===== src/rtl/mem_check_pkg.sv =====
// Shared definitions for the memory-write scoreboard: run states, failure
// codes and the width helpers used to size index and count fields.
package mem_check_pkg;

  typedef enum logic [1:0] {
    ST_IDLE = 2'd0,
    ST_RUN  = 2'd1,
    ST_PASS = 2'd2,
    ST_FAIL = 2'd3
  } state_t;

  typedef enum logic [1:0] {
    FC_NONE     = 2'd0,
    FC_MISMATCH = 2'd1,
    FC_TIMEOUT  = 2'd2,
    FC_RESERVED = 2'd3
  } fail_code_t;

  // Table index width; a single-entry table still needs one index bit.
  function automatic int idx_width(input int depth);
    return (depth > 1) ? $clog2(depth) : 1;
  endfunction

  // Width able to hold every value from 0 up to and including depth.
  function automatic int cnt_width(input int depth);
    return $clog2(depth + 1);
  endfunction

endpackage


===== src/rtl/exp_table.sv =====
// Expected-write table: DEPTH (address, data) pairs with one write port, one
// indexed read port and a per-entry equality vector against a probe pair.
// The table has no reset so a loaded program survives a checker reset.
module exp_table
  import mem_check_pkg::*;
#(
  parameter int WIDTH = 32,
  parameter int DEPTH = 8
) (
  input  logic                        clk,
  input  logic                        we_i,
  input  logic [idx_width(DEPTH)-1:0] widx_i,
  input  logic [WIDTH-1:0]            waddr_i,
  input  logic [WIDTH-1:0]            wdata_i,
  input  logic [idx_width(DEPTH)-1:0] ridx_i,
  output logic [WIDTH-1:0]            raddr_o,
  output logic [WIDTH-1:0]            rdata_o,
  input  logic [WIDTH-1:0]            cmp_addr_i,
  input  logic [WIDTH-1:0]            cmp_data_i,
  output logic [DEPTH-1:0]            eq_o
);

  logic [WIDTH-1:0] addr_mem [DEPTH];
  logic [WIDTH-1:0] data_mem [DEPTH];

  // Load one entry; indices past DEPTH (non power-of-two tables) are dropped.
  always_ff @(posedge clk) begin
    if (we_i && (int'(widx_i) < DEPTH)) begin
      addr_mem[widx_i] <= waddr_i;
      data_mem[widx_i] <= wdata_i;
    end
  end

  // Indexed read used by in-order checking; out-of-range reads return zero.
  always_comb begin
    raddr_o = '0;
    rdata_o = '0;
    if (int'(ridx_i) < DEPTH) begin
      raddr_o = addr_mem[ridx_i];
      rdata_o = data_mem[ridx_i];
    end
  end

  // Compare the probe against every entry at once for any-order checking.
  always_comb begin
    eq_o = '0;
    for (int i = 0; i < DEPTH; i++) begin
      eq_o[i] = (addr_mem[i] == cmp_addr_i) && (data_mem[i] == cmp_data_i);
    end
  end

endmodule


===== config.mk =====
export PLATFORM = ihp-sg13g2
export DESIGN_NAME = exp_table
export DESIGN_NICKNAME = d
export VERILOG_FILES = /design/src/rtl/mem_check_pkg.sv /design/src/rtl/exp_table.sv
export SDC_FILE = /design/constraint.sdc
export NUM_CORES = 1
export LEC_CHECK = 0
export BUFFER_PORTS_ARGS = -buffer_cell sg13g2_buf_2
export CAP_MARGIN = 5
export CORE_MARGIN = 20
export CORE_UTILIZATION = 61
export DETAILED_ROUTE_END_ITERATION = 6
export PLACE_DENSITY = 0.82
export SYNTH_ARGS = -nofsm -noshare
export SYNTH_HDL_FRONTEND = slang
export SYNTH_SLANG_ARGS = --single-unit

===== constraint.sdc =====
create_clock -name clk -period 1.1 [get_ports clk]
set_input_delay 0.11 -clock clk [delete_from_list [all_inputs] [get_ports clk]]
set_output_delay 0.11 -clock clk [all_outputs]
set_load 0.01 [all_outputs]

Word-level counts from Yosys, hierarchy flattened:

Memories as Yosys holds them, arrays and structs flattened.
Index checks and enable logic that the tools add are counted.

* word-level logic and storage cells: 28
* input bits: 136
* memory bits (writable): 512
* memories kept: 2
* bits in latches: 0
* output and inout port bits: 72
* register bits after elaboration: 0
* ROM bits: 0

* order comparisons: 0
* shift-type cells: 0
* muxes and demuxes: 2
* bitwise gates (word level): 0
* multiply operators: 0
* divide/modulo/power cells: 0
* reductions and logical operators: 8
* add/subtract/negate cells: 0
* equal/unequal tests: 16

Memories
* addr_mem: depth 8, bits a word 32, read ports 9, clocked after Yosys merged registers in 0, wr ports 1, RTL line exp_table.sv:23 `logic [WIDTH-1:0] addr_mem [DEPTH];`
* data_mem: depth 8, bits a word 32, read ports 9, clocked after Yosys merged registers in 0, wr ports 1, RTL line exp_table.sv:24 `logic [WIDTH-1:0] data_mem [DEPTH];`

Operators with widths (count)
* $eq 32x32->1: 16
* $logic_and 1x1->1: 8
* $mux 1: 2

Logic depth before layout (Yosys ltp):

Gate-level depths: netlist of the first run.

* depth in word-level cells: 2
* gate-level depth with buffers: 6
* depth with buffers taken out: 4

Worst setup path before layout of the first run:

OpenSTA, ideal clock, no wires.

* kind: input port to output port
* from: input port ridx_i[2]
* to: output port rdata_o[11]
* buffers on the path: 3
* stages: 5
* data required time: 0.990 ns
* data arrival time: 0.782 ns
* setup slack: 0.208 ns
* cells stage by stage: buf_2 -> buf_8 -> buf_8 -> mux4_1 -> mux2_1

* cells in the longest elaborated chain, start to end: 1

Ends and longest elaborated chain
* from (decl): RTL line exp_table.sv:15 `input logic [idx_width(DEPTH)-1:0] ridx_i,`
* $mem_v2 8x32
* to (decl): RTL line exp_table.sv:17 `output logic [WIDTH-1:0] rdata_o,`

Every way passes these cells.

==> results.json, run 1 <==
{
  "status": "complete, but fails checks",
  "violations": "fanout limit, setup timing",
  "cp_top_family": "simple AND/OR/NAND/NOR gates",
  "cp-end-kind": "output port",
  "grt_overflow": 0,
  "tns_ps": -10780,
  "cp.buffers_inverters": 1,
  "multi_input_area_mm2": 0.02565,
  "die_w_um": 339.6,
  "grt_antenna_before_repair": 0,
  "grt.total_usage_pct": 18.18,
  "cp_max_fo": 2,
  "clkPwrFrac_pct": 24.6,
  "cts-root-buf": "buf_16",
  "fmax_ghz": 0.5217,
  "period_needed_ps": 1917,
  "grt_max_degree": 17,
  "syn_to_final_growth_pct": 34.27,
  "grt_pass1_wl_mm": 228.5,
  "vdd_drop_max_mv": 22.76,
  "hp-start": "waddr_i[20]",
  "wl_metal3_mm": 70.49,
  "ys_warn_count": 1,
  "syn_inst": 2133,
  "timing.hold.ws_ps": 52.34,
  "die_area_mm2": 0.1153,
  "drc": 0,
  "worst_path_max_delay_cell": "nor4_2",
  "portBuffers": 207,
  "clk_pin_slew_ps": 30,
  "wl_metal4_mm": 24.53,
  "firstDrtPassIters": 5,
  "cpPeakStageDelay_ps": 350,
  "yosysSeqAreaShare_pct": 45.80,
  "hold_viol_final": 0,
  "powerDensity_mw_per_mm2": 924.1,
  "grt_pass1_vias": 25090,
  "gp_congestion": 0.6717,
  "cts_tree": "done",
  "wirelength_metal2_mm": 82.02,
  "start_util_pct": 62.11,
  "worst-r2r-setup-slack_ps": 60,
  "yosys-top-cells-area": "dfrbpq_1, mux2_1, xor2_1",
  "period_share_pct": 174.3,
  "critPathLaunch": "addr_mem[1][16]",
  "drive_above_1_share_pct": 32.63,
  "yosysUniqueCellTypes": 21,
  "p_sw_share_pct": 24.91,
  "rows": 78,
  "synth_top_cell_by_area": "dfrbpq_1",
  "clkLatencyLatePin_ps": 330,
  "grt_setup_unrepaired": "yes",
  "crit_required_ps": 990,
  "p_int_w": 0.05103,
  "placedCellCount": 3611,
  "holdCritPathClass": "in -> reg",
  "ys_seq_elements": 512,
  "core_area_mm2": 0.08817,
  "layout_setup_ws_ps": -816.8,
  "setup_viol": 72,
  "seq_power_share_pct": 48.5,
  "seqCellArea_mm2": 0.02552,
  "drv_fanout": 1,
  "layout_commonest_cell": "mux2_1",
  "final_nets": 3951,
  "cts.path.max_buffers": 3,
  "htreeDepth": 4,
  "path_class": "reg -> out",
  "io_pins": 208,
  "postRouteAntennaNets": 0,
  "num_vias": 26357,
  "avgSynthCellArea_um2": 25.67,
  "final_cells": 3813,
  "crit_arrival_ps": 1810,
  "avgRoutedWirePerCell_um": 46.88,
  "start_kind": "flip-flop",
  "worst_clock_skew_ps": 0,
  "p_leak_nw": 1736,
  "worstReg2RegStart": "data_mem[7][21]",
  "report.power.total_w": 0.06795,
  "tightestPinTransition_ps": 396.1,
  "maxCapViolations": 0,
  "final_cell_mix": "mux2_1, buf_2, xor2_1, tiehi, buf_1",
  "viasPerCell": 6.912,
  "drv_slew": 0,
  "drtIter0Drc": 2724,
  "dp_slack_ps": -631.5,
  "synth_top_area_share_pct": 45.80,
  "routed_wl_mm": 178.7,
  "dpl.hpwl_mm": 125.2,
  "slew_headroom_pct": 84.20,
  "cts_buffers": 81,
  "nWellTaps": 0,
  "clock-sinks": 512,
  "num_antenna_cells": 0,
  "p_sw_w": 0.01693,
  "path_cells": "xor2_1, nor4_1, nand4_1, nor4_2, buf_2",
  "fillers": 2422,
  "fp.dieH_um": 339.6,
  "netlist_area_mm2": 0.05476,
  "p_comb_share_pct": 26.9
}
## power by group through the flow
stage	sequential [W]	clock, W	combinational, W
5_1_grt	0.0331	0.0172	0.0189
2_1_floorplan	0.0321	0	0.00753
6_report	0.0329	0.0167	0.0183
4_1_cts	0.0324	0.0164	0.0162
3_5_place_dp	0.0322	0	0.0149
3_3_place_gp	0.0320	0	0.0145
## per-layer routing
metal   share of wire [%]  up-vias  global-route usage (%)
Metal5               0.95        -                  0.5765
Metal1                  -    11081                       -
Metal3                 39     2229                   26.68
Metal2                 46    12946                   43.56
Metal4                 14      101                   3.962
## kinds of logic (layout without fill, tap and decap cells)
logic type / Yosys count / after routing / share of synthesized area, %
mux: 704 / 704 / 27.99
xor+xnor: 512 / 512 / 13.57
flops: 512 / 512 / 45.80
buf+inv: 223 / 1392 / 8.720
simple gates: 181 / 181 / 3.906
other cells: 1 / 512 / 0.01325
## metrics by stage
step | cell area [µm²] | util [%]
2_1_floorplan | 58470 | -
3_3_place_gp | 65550 | 74.34
3_5_place_dp | 65550 | 74.35
4_1_cts | 71950 | 81.61
5_1_grt | 73530 | 83.40
6_report | 73530 | 83.40
## repair_timing
action	4_1_cts	5_1_grt
pin swaps	52	27
gates resized for setup	395	313
endpoints found under the setup margin	72	73
hold endpoints to repair	275	22
setup buffers	65	33
hold buffers	51	4
## registers in the layout (all words and copies together) (netlist names)
| register | flops |
|---|---|
| addr_mem | 256 |
| data_mem | 256 |
## cell type report
cell class                      instances  share of cell area (%)
Multi-Input combinational cell       1397                   34.88
Sequential cell                       512                   34.70
Timing Repair Buffer                 1311                   20.36
Tie cell                              512                   5.053
Clock buffer                           81                   4.997
## cells in the mapped netlist
| cell type | number |
|---|---|
| mux2_1 | 576 |
| dfrbpq_1 | 512 |
| xor2_1 | 512 |
| mux4_1 | 128 |
| nor4_1 | 120 |
| buf_8 | 91 |
| buf_1 | 72 |
| buf_16 | 42 |
| nand4_1 | 32 |
| nor4_2 | 16 |
| buf_2 | 11 |
| buf_4 | 7 |
| nor2_2 | 4 |
| nand2b_1 | 2 |
| or3_1 | 2 |
| nand2_1 | 1 |
| nand2_2 | 1 |
| nand2b_2 | 1 |
| nor2_1 | 1 |
| or2_1 | 1 |
| tiehi | 1 |
## worst paths after layout
check               endpoint  cells past startpoint
max                  eq_o[1]                      5
min          addr_mem[1][20]                      2
max reg2reg  data_mem[7][21]                     10
min reg2reg  addr_mem[0][29]                      1
Note: power is estimated with default switching activity, not from simulation.
==> inputs of run 2 (changes only) <==
--- a/config.mk
+++ b/config.mk
@@ -11,6 +11,7 @@
 export CORE_UTILIZATION = 61
 export DETAILED_ROUTE_END_ITERATION = 6
 export PLACE_DENSITY = 0.82
+export SKIP_CTS_REPAIR_TIMING = 1
 export SYNTH_ARGS = -nofsm -noshare
 export SYNTH_HDL_FRONTEND = slang
 export SYNTH_SLANG_ARGS = --single-unit
==> results.json, run 2 (synthesis results as in run 1) <==
{
  "status": "complete, but fails checks",
  "violations": "fanout limit, setup timing",
  "routed_wl_mm": 169.8,
  "p_leak_nw": 1755,
  "worst_clock_skew_ps": 0,
  "p_comb_share_pct": 26.1,
  "maxCapViolations": 0,
  "cp_max_fo": 2,
  "powerDensity_mw_per_mm2": 922.6,
  "rows": 78,
  "clkLatencyLatePin_ps": 330,
  "worstReg2RegStart": "addr_mem[7][7]",
  "dp_slack_ps": -631.5,
  "die_w_um": 339.6,
  "fmax_ghz": 0.5148,
  "p_sw_w": 0.01638,
  "final_cell_mix": "mux2_1, xor2_1, tiehi",
  "seqCellArea_mm2": 0.02541,
  "grt_max_degree": 17,
  "firstDrtPassIters": 5,
  "cp.buffers_inverters": 3,
  "drc": 0,
  "portBuffers": 207,
  "die_area_mm2": 0.1153,
  "gp_congestion": 0.6717,
  "io_pins": 208,
  "seq_power_share_pct": 48.9,
  "syn_to_final_growth_pct": 32.27,
  "crit_top_cell": "buf_2",
  "layout_setup_ws_ps": -842.5,
  "cp-end-kind": "output port",
  "path_cells": "xor2_1, nor4_1, buf_2, nand4_1, nor4_2, buf_2, buf_8",
  "cts.path.max_buffers": 3,
  "dpl.hpwl_mm": 125.2,
  "num_vias": 25304,
  "clock-sinks": 512,
  "cts-root-buf": "buf_16",
  "drv_slew": 0,
  "grt_setup_unrepaired": "yes",
  "top_regs": "addr_mem x256, data_mem x256",
  "cts_tree": "done",
  "vdd_drop_max_mv": 27.53,
  "htreeDepth": 4,
  "fp.dieH_um": 339.6,
  "tightestPinTransition_ps": 423.5,
  "cts_buffers": 81,
  "path_class": "reg -> out",
  "drive_above_1_share_pct": 30.09,
  "worst_path_max_delay_cell": "nor4_2",
  "layout_commonest_cell": "mux2_1",
  "slew_headroom_pct": 83.11,
  "fillers": 2611,
  "grt_overflow": 0,
  "postRouteAntennaNets": 0,
  "p_sw_share_pct": 24.52,
  "fin_util_pct": 82.15,
  "hp-start": "waddr_i[0]",
  "drtIter0Drc": 2655,
  "period_share_pct": 176.6,
  "start_kind": "flip-flop",
  "core_area_mm2": 0.08817,
  "start_util_pct": 62.11,
  "avgRoutedWirePerCell_um": 45.21,
  "clkPwrFrac_pct": 24.9,
  "grt_pass1_vias": 24091,
  "nWellTaps": 0,
  "drv_fanout": 1,
  "final_nets": 3893,
  "period_needed_ps": 1943,
  "holdCritPathClass": "in -> reg",
  "clk_pin_slew_ps": 30,
  "cp_top_family": "simple AND/OR/NAND/NOR gates",
  "critPathLaunch": "data_mem[0][22]",
  "grt.total_usage_pct": 17.09,
  "crit_required_ps": 990,
  "num_antenna_cells": 0,
  "crit_arrival_ps": 1830,
  "grt_antenna_before_repair": 0,
  "hold_viol_final": 0,
  "multi_input_area_mm2": 0.02561,
  "p_int_w": 0.05044,
  "tns_ps": -10860,
  "setup_viol": 71,
  "report.power.total_w": 0.06683,
  "viasPerCell": 6.739,
  "cpPeakStageDelay_ps": 280,
  "grt_pass1_wl_mm": 214.9
}
==> run 2: cell type report <==
class                   instances  area share [%]
repair buffers               1253           19.36
multi-input cells            1397           35.35
flip-flops and latches        512           35.08
clock buffers                  81           5.072
tie cells                     512           5.130
==> run 2: final timing paths <==
check / cells after the start / endpoint / slack (ps)
setup / recovery: 7 / eq_o[0] / -840
hold / removal: 2 / addr_mem[7][0] / 40
setup reg to reg: 3 / addr_mem[7][7] / 480
hold reg to reg: 1 / addr_mem[0][29] / 340
==> run 2: metrics by stage <==
step	cell area (µm²)	instances	hold slack (ps)
after floorplan	58470	2644	316.7
after global placement	65550	3610	334.3
after detailed placement	65550	3611	343.1
after CTS	69230	3692	-42.71
after global routing	72430	3755	1.326
final	72430	3755	37.15
==> run 2: power groups by stage <==
| stage | clock (W) | sequential (W) | combinational, W |
|---|---|---|---|
| 6_report | 0.0167 | 0.0327 | 0.0175 |
| 5_1_grt | 0.0172 | 0.0329 | 0.0181 |
| 4_1_cts | 0.0164 | 0.0321 | 0.0151 |
| 3_5_place_dp | 0 | 0.0322 | 0.0149 |
| 3_3_place_gp | 0 | 0.0320 | 0.0145 |
| 2_1_floorplan | 0 | 0.0321 | 0.00753 |
==> run 2: layer usage <==
metal	wire (µm)	share of wire, %	GRT usage (%)
Metal5	1114	0.66	0.3265
Metal4	20740	12	2.800
Metal3	68100	40	26.19
Metal2	79830	47	40.72
==> inputs of run 3 (changes only) <==
--- a/config.mk
+++ b/config.mk
@@ -8,9 +8,8 @@
 export BUFFER_PORTS_ARGS = -buffer_cell sg13g2_buf_2
 export CAP_MARGIN = 5
 export CORE_MARGIN = 20
-export CORE_UTILIZATION = 61
+export CORE_UTILIZATION = 35
 export DETAILED_ROUTE_END_ITERATION = 6
-export PLACE_DENSITY = 0.82
 export SKIP_CTS_REPAIR_TIMING = 1
 export SYNTH_ARGS = -nofsm -noshare
 export SYNTH_HDL_FRONTEND = slang
==> results.json, run 3 (synthesis results as in run 1) <==
{
  "status": "complete, but fails checks",
  "violations": "fanout limit, setup timing",
  "grt_max_degree": 17,
  "firstDrtPassIters": 5,
  "start_util_pct": 35.61,
  "clkLatencyLatePin_ps": 340,
  "fp.dieH_um": 435.6,
  "tns_ps": -11250,
  "design_area_mm2": 0.07294,
  "rows": 103,
  "period_share_pct": 187.1,
  "setup_viol": 72,
  "clock-sinks": 512,
  "crit_arrival_ps": 1950,
  "num_antenna_cells": 0,
  "holdCritPathClass": "in -> reg",
  "cts_tree": "done",
  "crit_required_ps": 990,
  "cp-end-kind": "output port",
  "drv_slew": 0,
  "worst_clock_skew_ps": 0,
  "viasPerCell": 5.809,
  "cts.path.max_buffers": 3,
  "nWellTaps": 0,
  "cts-root-buf": "buf_16",
  "drtIter0Drc": 1297,
  "cp_max_fo": 2,
  "die_w_um": 435.6,
  "hold_viol_final": 0,
  "p_leak_nw": 5668,
  "vdd_drop_max_mv": 20.71,
  "grt_pass1_wl_mm": 216.6,
  "grt_setup_unrepaired": "yes",
  "postRouteAntennaNets": 0,
  "die_area_mm2": 0.1897,
  "routed_wl_mm": 161.0,
  "slew_headroom_pct": 82.02,
  "top_regs": "addr_mem x256, data_mem x256",
  "layout_commonest_cell": "mux2_1",
  "placedCellCount": 3653,
  "final_nets": 3939,
  "layout_setup_ws_ps": -957.7,
  "powerDensity_mw_per_mm2": 908.1,
  "dp_slack_ps": -717.8,
  "grt_overflow": 0,
  "maxCapViolations": 0,
  "portBuffers": 207,
  "final_cells": 3801,
  "grt.total_usage_pct": 10.77,
  "drv_fanout": 1,
  "gp_congestion": 0.5514,
  "fmax_ghz": 0.4860,
  "avgRoutedWirePerCell_um": 42.37,
  "tightestPinTransition_ps": 451.0,
  "dpl.hpwl_mm": 133.6,
  "grt_antenna_before_repair": 2,
  "final_cell_mix": "mux2_1, xor2_1, tiehi",
  "start_kind": "flip-flop",
  "drive_above_1_share_pct": 29.91,
  "period_needed_ps": 2058,
  "num_vias": 22080,
  "core_area_mm2": 0.1538,
  "clk_pin_slew_ps": 30,
  "post_dp_cell_area_mm2": 0.06629,
  "io_pins": 208,
  "path_class": "reg -> out",
  "cts_buffers": 81,
  "htreeDepth": 4,
  "grt_pass1_vias": 23273,
  "syn_to_final_growth_pct": 33.18,
  "fillers": 8593,
  "drc": 0
}
## run 3: cell count changes in the layout (fill, tap and decap cells not counted)
cell	delta
buf_2	-16
mux2_2	+9
nor4_2	-36
mux2_1	-9
buf_4	+35
buf_8	+15
buf_1	+4
nor4_1	+36
dlygate4sd3_1	+8
## run 3: routing by layer
metal	vias to the layer above	wire (µm)	GRT usage, %
Metal1	11057	-	-
Metal2	10446	80930	25.03
Metal3	553	73600	17.88
Metal4	24	5325	0.4330
Metal5	-	1183	0.3693
## run 3: metrics by stage
step	utilization [%]	power (W)	hold slack (ps)
4_1_cts	45.49	0.06412	-63.28
3_5_place_dp	43.10	0.04750	338.4
2_1_floorplan	-	0.03962	316.7
5_1_grt	47.42	0.06817	0.9920
6_report	47.42	0.06623	39.63
3_3_place_gp	43.09	0.04734	336.9
## run 3: power breakdown
part	internal (W)	total (W)	switching (W)
Clock	0.0107	0.0167	0.00598
Sequential	0.0306	0.0324	0.00180
Combinational	0.00947	0.0172	0.00770
Total	0.0507	0.0662	0.0155
## run 3: worst paths after layout
kind,start,endpoint,slack (ps),cells after the start
min,waddr_i[20],addr_mem[1][20],40,2
max reg2reg,addr_mem[5][16],addr_mem[5][16],530,3
min reg2reg,data_mem[6][16],data_mem[6][16],350,1
max,addr_mem[3][21],eq_o[3],-960,6
## run 3: worst max-delay path, cell delays in order (launching register included)
cell and delay, ps:
dfrbpq_1 190, xor2_1 250, nor4_2 430, nand4_1 290, nor4_2 230, buf_8 140, buf_8 70
## run 3: cell type report
| type | instances | area [µm²] | share of cell area, % |
|---|---|---|---|
| clock buffer | 81 | 3674 | 5.038 |
| multi-input combinational | 1397 | 25230 | 34.60 |
| sequential | 512 | 25410 | 34.84 |
| tie | 512 | 3716 | 5.095 |
| timing repair buffer | 1299 | 14900 | 20.43 |
